<file path="config.mk">
export PLATFORM = ihp-sg13g2
export DESIGN_NAME = init_sequencer
export DESIGN_NICKNAME = d
export VERILOG_FILES = /design/src/rtl/init_sequencer.sv
export SDC_FILE = /design/constraint.sdc
export NUM_CORES = 1
export LEC_CHECK = 0
export ABC_AREA = 0
export BUFFER_PORTS_ARGS = -buffer_cell sg13g2_buf_2
export CORE_AREA = 20 20 157 160
export CTS_CLUSTER_DIAMETER = 30
export DETAILED_ROUTE_END_ITERATION = 8
export DIE_AREA = 0 0 177 180
export PLACE_DENSITY = 0.53
export RECOVER_POWER = 25
export SYNTH_ARGS = -nofsm -noshare
export SYNTH_HDL_FRONTEND = slang
export SYNTH_SLANG_ARGS = --single-unit
</file>
<file path="constraint.sdc">
create_clock -name clk -period 2.6 [get_ports clk]
set_input_delay 0.13 -clock clk [delete_from_list [all_inputs] [get_ports clk]]
set_output_delay 0.13 -clock clk [all_outputs]
set_load 0.01 [all_outputs]
</file>
<file path="src/rtl/init_sequencer.sv">
// init_sequencer: fills the first row and first column of an (N+1)x(N+1)
// alignment score matrix with multiples of gap_score. When the fill is done
// it hands the RAM write port over to the fill engine.
// Optional feature macro: INIT_SETTLE_EN adds a SETTLE wait of SETTLE_CYCLES
// cycles between the last init write and DONE.
module init_sequencer #(
    parameter int N             = 128,
    parameter int gap_score     = -2,
    parameter int SETTLE_CYCLES = 2,
    localparam int AW           = $clog2((N+1)*(N+1))
) (
    input  logic                 clk,
    input  logic                 rst,
    input  logic                 start,
    input  logic                 stall,
    input  logic                 fill_req,
    input  logic [AW-1:0]        fill_addr,
    input  logic signed [8:0]    fill_data,
    output logic                 fill_gnt,
    output logic                 ram_we,
    output logic [AW-1:0]        ram_addr,
    output logic signed [8:0]    ram_data,
    output logic                 busy,
    output logic                 end_init
);

    // idx runs one past N in COL so that the exit decision sits in the cycle
    // after the final write has been registered.
    localparam int               IW       = $clog2(N+2);
    localparam logic [IW-1:0]    IDX_LAST = IW'(N);
    localparam logic [IW-1:0]    IDX_END  = IW'(N+1);
    localparam logic [AW-1:0]    STRIDE   = AW'(N+1);
    localparam logic signed [8:0] GAP     = 9'(gap_score);

    typedef enum logic [2:0] {
        IDLE,
        ROW,
        COL,
        DONE
`ifdef INIT_SETTLE_EN
        , SETTLE
`endif
    } state_t;

    state_t               state;
    logic [IW-1:0]        idx;
    logic signed [8:0]    acc;
    logic [AW-1:0]        addr;

`ifdef INIT_SETTLE_EN
    localparam int            SW          = $clog2(SETTLE_CYCLES+2);
    localparam logic [SW-1:0] SETTLE_LAST = SW'(SETTLE_CYCLES-1);
    logic [SW-1:0]        settle_cnt;
`endif

    // Fill engine only owns the port in DONE; a restart pulse takes precedence.
    assign fill_gnt = (state == DONE) && fill_req && !stall && !start;

    // Main sequencer: state, address/score generation and the registered write port.
    always_ff @(posedge clk) begin
        if (rst) begin
            state    <= IDLE;
            idx      <= '0;
            acc      <= '0;
            addr     <= '0;
            ram_we   <= 1'b0;
            ram_addr <= '0;
            ram_data <= '0;
            busy     <= 1'b0;
            end_init <= 1'b0;
`ifdef INIT_SETTLE_EN
            settle_cnt <= '0;
`endif
        end else begin
            ram_we <= 1'b0;
            case (state)
                IDLE: begin
                    if (start) begin
                        state <= ROW;
                        idx   <= '0;
                        acc   <= '0;
                        busy  <= 1'b1;
                    end
                end
                ROW: begin
                    if (!stall) begin
                        ram_we   <= 1'b1;
                        ram_addr <= AW'(idx);
                        ram_data <= acc;
                        if (idx == IDX_LAST) begin
                            state <= COL;
                            idx   <= IW'(1);
                            acc   <= GAP;
                            addr  <= STRIDE;
                        end else begin
                            idx <= idx + 1'b1;
                            acc <= acc + GAP;
                        end
                    end
                end
                COL: begin
                    if (idx == IDX_END) begin
`ifdef INIT_SETTLE_EN
                        state      <= SETTLE;
                        settle_cnt <= '0;
`else
                        state    <= DONE;
                        busy     <= 1'b0;
                        end_init <= 1'b1;
`endif
                    end else if (!stall) begin
                        ram_we   <= 1'b1;
                        ram_addr <= addr;
                        ram_data <= acc;
                        addr     <= addr + STRIDE;
                        idx      <= idx + 1'b1;
                        acc      <= acc + GAP;
                    end
                end
`ifdef INIT_SETTLE_EN
                SETTLE: begin
                    if (settle_cnt == SETTLE_LAST) begin
                        state    <= DONE;
                        busy     <= 1'b0;
                        end_init <= 1'b1;
                    end else begin
                        settle_cnt <= settle_cnt + 1'b1;
                    end
                end
`endif
                DONE: begin
                    if (start) begin
                        state    <= ROW;
                        idx      <= '0;
                        acc      <= '0;
                        busy     <= 1'b1;
                        end_init <= 1'b0;
                    end else if (fill_gnt) begin
                        ram_we   <= 1'b1;
                        ram_addr <= fill_addr;
                        ram_data <= fill_data;
                    end
                end
                default: begin
                    state <= IDLE;
                end
            endcase
        end
    end

endmodule

</file>
==> impl_metrics.json, run 1 <==
{
  "vdd_drop_max_v": 0.00290,
  "yosys-top-cells-area": "dfrbpq_1 (46%), a21oi_1 (7.6%), o21ai_1 (6.7%)",
  "violations": "fanout limit",
  "finalNetCount": 594,
  "worst_pin_slew_ns": 0.520,
  "end_kind": "flip-flop",
  "syn_area_um2": 6400,
  "initial_utilization_pct": 34.4,
  "die_h_um": 180,
  "min-delay-start": "start",
  "die_w_um": 177,
  "period_needed_ns": 1.85,
  "htreeDepth": 4,
  "critical_path.max_fanout": 8,
  "required_ns": 2.81,
  "p_sw_w": 0.000373,
  "clockBufferDepth": 2,
  "final.setup_skew_ns": 0.00861,
  "startpoint_type": "flip-flop",
  "vias_per_cell": 5.81,
  "core_um2": 18600,
  "grt_use_total_pct": 5.91,
  "grt_pass1_wl_um": 21500,
  "cts_tree": "done",
  "hold_class": "input pin to flip-flop",
  "drc": 0,
  "period_share_pct": 71.0,
  "finalSetupViolations": 0,
  "clkLatencyLatePin_ns": 0.34,
  "hold_ws_ns": 0.0511,
  "status": "finished with violations",
  "grt_max_degree": 17,
  "metal4_length_um": 178,
  "combinationalPowerShare_pct": 6.9,
  "drt_pass1_iterations": 4,
  "num_rows": 36,
  "wl_per_cell_um": 23.6,
  "postSynthCellCount": 420,
  "yosysWarnings": 1,
  "diodes": 0,
  "place_hpwl_um": 10600,
  "wl_metal3_um": 6440,
  "worstPathArrival_ns": 2.05,
  "cts.sinks": 60,
  "fmax_ghz": 0.542,
  "avgSynthCellArea_um2": 15.2,
  "cts_resized": 0,
  "routed_wl_um": 13400,
  "cts-buffers-inserted": 17,
  "ys_ff_latch": 60,
  "hold_viol": 0,
  "maxCapViolCount": 0,
  "power_frac_seq_pct": 59.0,
  "synth_top_area_share_pct": 45.9,
  "drv_fanout": 1,
  "vias": 3292,
  "numPortBuffers": 56,
  "ant_nets": 0,
  "layout-drive-gt1-share_pct": 10.1,
  "taps": 0,
  "synth.distinct_cells": 32,
  "drtIter0Drc": 131,
  "crit_type": "flip-flop to flip-flop",
  "rsz0062_at_grt": "no",
  "root_buffer": "buf_4",
  "rr_startpoint": "idx[5]",
  "syn2layout_area_growth_pct": 21.4,
  "relSlewSlack_pct": 79.3,
  "finalMaxSlewViolations": 0,
  "synth.largest_area_cell": "dfrbpq_1",
  "grt_pass1_vias": 3440,
  "startpoint": "idx[5]",
  "grt-ovfl-total": 0,
  "r2r_cells": 7,
  "globalplace.congestion": 0.499,
  "io_pins": 57,
  "die_area_um2": 31900,
  "seq_area_frac_synth_pct": 45.9,
  "min_path_cells": 3,
  "p_per_area_nw_per_um2": 279,
  "p_leak_nw": 696,
  "switching_share_pct": 17.2,
  "clk_pin_slew_worst_paths_ns": 0.03,
  "wl_metal2_um": 6780,
  "power_frac_clock_pct": 34.1,
  "antenna_found_initial": 0,
  "intPower_w": 0.00180,
  "tns_ns": 0
}
through the flow:
| step | instance area [um2] | instances | power (W) | worst slack, ns | utilization [%] |
|---|---|---|---|---|---|
| 5_1_grt | 7770 | 567 | 0.00225 | 0.613 | 41.8 |
| 4_1_cts | 7810 | 567 | 0.00220 | 0.775 | 42.0 |
| 6_report | 7770 | 567 | 0.00217 | 0.754 | 41.8 |
| 3_3_place_gp | 7370 | 544 | 0.00144 | 0.865 | 39.6 |
| 2_1_floorplan | 6830 | 479 | 0.00139 | 1.33 | - |
| 3_5_place_dp | 7370 | 544 | 0.00144 | 0.776 | 39.6 |
cells by family (layout without fill, tap and decap cells):
family | count (synthesis) | count (layout) | share of synthesized area, %
muxes | 22 | 22 | 6.26
DFF | 60 | 60 | 45.9
AOI/OAI and AO/OA | 125 | 125 | 18.8
buffers and inverters | 56 | 144 | 6.26
and+or+nand+nor | 156 | 156 | 22.6
other | 1 | 60 | 0.113
power groups by stage:
stage	registers (W)	clock network, W	logic, W
finish	0.00128	0.000740	0.000149
global route	0.00128	0.000804	0.000168
CTS	0.00128	0.000765	0.000150
detailed placement	0.00129	0	0.000147
global placement	0.00129	0	0.000146
floorplan	0.00129	0	0.0000997
sequential cells by signal (all words and copies together) (netlist names):
name      count
ram_addr     15
ram_we        1
idx           8
end_init      1
busy          1
addr         15
acc           8
state         2
ram_data      9
path summary, 6_finish.rpt:
check                           slack (ns)     endpoint
worst max-delay path                  0.75       acc[5]
worst min-delay path                  0.05         busy
worst max register to register        0.75       acc[5]
worst min register to register        0.29  ram_data[3]
area by class of cell:
type,instances,area (um2)
fillers,1225,10800
multi-input cells,303,3060
flip-flops and latches,60,2940
repair buffers,99,798
tie cells,60,435
clock buffers,17,392
inverters,24,131
clock inverters,4,21.8
cell usage in the layout, fill, tap and decap left out:
| cell type | count |
|---|---|
| buf_1 | 63 |
| or4_1 | 1 |
| nor4_1 | 1 |
| and4_1 | 4 |
| nor2b_1 | 6 |
| a21oi_2 | 1 |
| nand3b_1 | 1 |
| a22oi_1 | 12 |
| buf_2 | 34 |
| a21oi_1 | 54 |
| dlygate4sd3_1 | 2 |
| buf_4 | 1 |
| or2_2 | 1 |
| mux2_1 | 21 |
| a221oi_1 | 3 |
| and3_1 | 3 |
| nor2_1 | 28 |
| nand4_1 | 16 |
| and2_1 | 17 |
| or3_1 | 6 |
| nor2b_2 | 1 |
| nand2b_1 | 5 |
| dfrbpq_1 | 60 |
| nor3_2 | 2 |
| nand2_1 | 16 |
| tiehi | 60 |
| nor3_1 | 27 |
| inv_1 | 28 |
| buf_8 | 16 |
| nand3_1 | 21 |
| o21ai_1 | 47 |
| mux2_2 | 1 |
| a21o_1 | 8 |
synthesized netlist by cell type (all sizes together):
| cell | instances |
|---|---|
| inv | 24 |
| tiehi | 1 |
| and2 | 17 |
| mux2 | 22 |
| dfrbpq | 60 |
| nand4 | 16 |
| and4 | 4 |
| or4 | 1 |
| or2 | 1 |
| nor2 | 28 |
| nor4 | 1 |
| nand2b | 5 |
| nor2b | 7 |
| nor3 | 29 |
| buf | 32 |
| or3 | 6 |
| a221oi | 3 |
| a21o | 8 |
| and3 | 3 |
| nand3 | 21 |
| a21oi | 55 |
| nand2 | 16 |
| o21ai | 47 |
| nand3b | 1 |
| a22oi | 12 |
critical path, stage by stage (launching register included):
cell      delay (ns)
dfrbpq_1        0.23
nor3_2          0.19
nand4_1         0.14
buf_1           0.19
a221oi_1        0.48
buf_1           0.27
a22oi_1         0.12
o21ai_1         0.10
timing repair:
action | in CTS | in global routing
hold buffers | 2 | 0
endpoints found under the hold margin | 3 | 0
setup buffers | 0 | 0
metal layers:
metal,up-vias,global-route usage (%),part of all wire [%]
Metal1,1783,-,-
Metal2,1471,14.1,51
Metal3,38,9.91,48
Metal4,0,0.0697,1.3
Metal5,-,0,0
Note: power is estimated with default switching activity, not from simulation.
==> run 2, diff against run 1 <==
--- a/config.mk
+++ b/config.mk
@@ -5,13 +5,13 @@
 export SDC_FILE = /design/constraint.sdc
 export NUM_CORES = 1
 export LEC_CHECK = 0
-export ABC_AREA = 0
+export ABC_AREA = 1
 export BUFFER_PORTS_ARGS = -buffer_cell sg13g2_buf_2
-export CORE_AREA = 20 20 157 160
+export CORE_AREA = 20 20 149 152
 export CTS_CLUSTER_DIAMETER = 30
 export DETAILED_ROUTE_END_ITERATION = 8
-export DIE_AREA = 0 0 177 180
-export PLACE_DENSITY = 0.53
+export DIE_AREA = 0 0 169 172
+export PLACE_DENSITY = 0.54
 export RECOVER_POWER = 25
 export SYNTH_ARGS = -nofsm -noshare
 export SYNTH_HDL_FRONTEND = slang
==> constraint.sdc (replaced) <==
create_clock -name clk -period 1.9 [get_ports clk]
set_input_delay 0.095 -clock clk [delete_from_list [all_inputs] [get_ports clk]]
set_output_delay 0.095 -clock clk [all_outputs]
set_load 0.01 [all_outputs]
==> run 2 against run 1 <==
- the run still ends with fanout limit unresolved
- utilization grew 1.6 points
- final cell count shrank 4.2%
- power grew 80%
- die area shrank 8.8%
- critical path depth grew 4
- final area shrank 7.7%
- clock-buffer cell count is the same
- critical path type unchanged
- highest routed layer unchanged
==> impl_metrics.json, run 2 <==
{
  "status": "finished with violations",
  "violations": "fanout limit",
  "period_share_pct": 82.2,
  "numPortBuffers": 56,
  "root_buffer": "buf_4",
  "hold_ws_ns": 0.00854,
  "vdd_drop_max_v": 0.0111,
  "grt_pass1_vias": 3025,
  "yosys-top-cells-area": "dfrbpq_1 (52%), a21oi_1 (9.1%), nand2_1 (6.5%)",
  "synth_common_cells": "dfrbpq_1 (60), a21oi_1 (57), nand2_1 (51)",
  "grt_use_total_pct": 5.86,
  "r2r_cells": 11,
  "final_cell_mix": "dfrbpq_1 (60), tiehi (60), a21oi_1 (57)",
  "grt-ovfl-total": 0,
  "end_kind": "flip-flop",
  "htreeDepth": 4,
  "cts_tree": "done",
  "period_needed_ns": 1.56,
  "num_rows": 34,
  "avgSynthCellArea_um2": 14.8,
  "min_delay_worst_endpoint": "ram_addr[13]",
  "die_w_um": 169,
  "synth_top_flop_cell": "dfrbpq_1",
  "metal4_usage_pct": 0,
  "drtIter0Drc": 114,
  "synth.distinct_cells": 26,
  "synth_top_area_share_pct": 51.7,
  "clockBufferDepth": 2,
  "p_per_area_nw_per_um2": 544,
  "hold_class": "input pin to flip-flop",
  "seq_area_frac_synth_pct": 51.7,
  "ys_ff_latch": 60,
  "core_um2": 16500,
  "tns_ns": 0,
  "vias_per_cell": 5.44,
  "vias": 2954,
  "grt_max_degree": 17,
  "clkLatencyLatePin_ns": 0.34,
  "clk_pin_slew_worst_paths_ns": 0.03,
  "dp_slack_ns": 0.371,
  "cts.sinks": 60,
  "finalNetCount": 570,
  "cts_resized": 0,
  "drt_pass1_iterations": 4,
  "routed_wl_um": 12000,
  "globalplace.congestion": 0.506,
  "die_area_um2": 29100,
  "relSlewSlack_pct": 90.7,
  "initial_utilization_pct": 34.4,
  "biggestRegsByFlops": "addr (15), ram_addr (15), ram_data (9)",
  "syn_area_um2": 5680,
  "regArea_um2": 2940,
  "diodes": 0,
  "io_pins": 57,
  "grtUsagemetal3_pct": 9.71,
  "ant_nets": 0,
  "min-delay-start": "fill_addr[13]",
  "required_ns": 2.11,
  "startpoint_type": "flip-flop",
  "hold_viol": 0,
  "fmax_ghz": 0.640,
  "wl_per_cell_um": 22.1,
  "fin_ws_ns": 0.338,
  "drv_fanout": 1,
  "synth.most_common_cell": "dfrbpq_1",
  "layout-drive-gt1-share_pct": 11.0,
  "drc": 0,
  "synth.largest_area_cell": "dfrbpq_1",
  "min_path_cells": 3,
  "die_h_um": 172,
  "cts-buffers-inserted": 17,
  "multi_input_area_um2": 2340,
  "worst-r2r-setup-slack_ns": 0.34,
  "grt_pass1_wl_um": 18800,
  "reg2reg_to": "ram_addr[12]",
  "rr_startpoint": "idx[6]",
  "finalSetupViolations": 0,
  "worst_pin_slew_ns": 0.232,
  "crit_type": "flip-flop to flip-flop",
  "n_fill_cell": 1065,
  "layout.cells.non_filler": 543,
  "taps": 0,
  "busiest_layer": "Metal2",
  "p_leak_nw": 609,
  "worstPathArrival_ns": 1.77,
  "antenna_found_initial": 0,
  "grt.metal2_usage_pct": 14.3,
  "postSynthCellCount": 385,
  "place_hpwl_um": 9520,
  "yosysWarnings": 1,
  "finalMaxSlewViolations": 0,
  "syn2layout_area_growth_pct": 26.3,
  "final.setup_skew_ns": 0.00821,
  "maxCapViolCount": 0,
  "rsz0062_at_grt": "no",
  "place_inst": 514,
  "critical_path.max_fanout": 8
}
[run 2: per-layer routing]
| metal | vias to the layer above | wire (um) |
|---|---|---|
| Metal1 | 1579 | - |
| Metal2 | 1319 | 6150 |
| Metal3 | 56 | 5640 |
| Metal4 | 0 | 215 |
| Metal5 | - | 0 |
[run 2: worst max path at each step]
stage / from / to / slack, ns
after global routing: idx[6] / ram_addr[12] / 0.16
after floorplan: state[1] / ram_addr[4] / 0.60
after CTS: idx[6] / ram_addr[12] / 0.36
final: idx[6] / ram_addr[12] / 0.34
after detailed placement: idx[6] / ram_addr[12] / 0.37
after global placement: idx[6] / ram_addr[11] / 0.40
[run 2: stage by stage]
step | instance area [um2] | utilization, % | total power [W]
after floorplan | 6110 | - | 0.00264
after global placement | 6670 | 40.3 | 0.00291
after detailed placement | 6670 | 40.3 | 0.00292
after CTS | 7130 | 43.1 | 0.00395
after global routing | 7170 | 43.4 | 0.00412
final | 7170 | 43.4 | 0.00390
[run 2: final cells by class]
cell class | count | share of cell area (%)
flip-flops and latches | 60 | 41.0
repair buffers | 93 | 11.3
inverters | 40 | 3.21
multi-input cells | 269 | 32.7
clock buffers | 17 | 5.46
clock inverters | 4 | 0.304
tie cells | 60 | 6.07
[run 2: kinds of logic after synthesis]
kind of cell,after synthesis,synth area share (%)
compound gates,106,17.9
xor+xnor,1,0.256
buf+inv,55,6.87
flops,60,51.7
other cells,1,0.128
simple gates,162,23.1
[run 2: worst max-delay path, stage by stage (launching register included)]
cell      delay, ns
dfrbpq_1       0.21
nor2_1         0.07
nand3_1        0.09
nor2b_2        0.09
nand3_1        0.16
nand3_1        0.10
inv_2          0.09
nor2_2         0.20
buf_1          0.20
buf_1          0.11
a21oi_1        0.07
nor2_1         0.05
[run 2: repair_timing]
action,in CTS,in global routing
setup buffers,0,0
hold buffers,3,5
hold endpoints to repair,5,5
endpoints found under the setup margin,0,0
[run 2: power by group]
| part | internal [W] | switching (W) |
|---|---|---|
| logic | 0.000297 | 0.000520 |
| clock network | 0.000640 | 0.000378 |
| registers | 0.00198 | 0.0000838 |
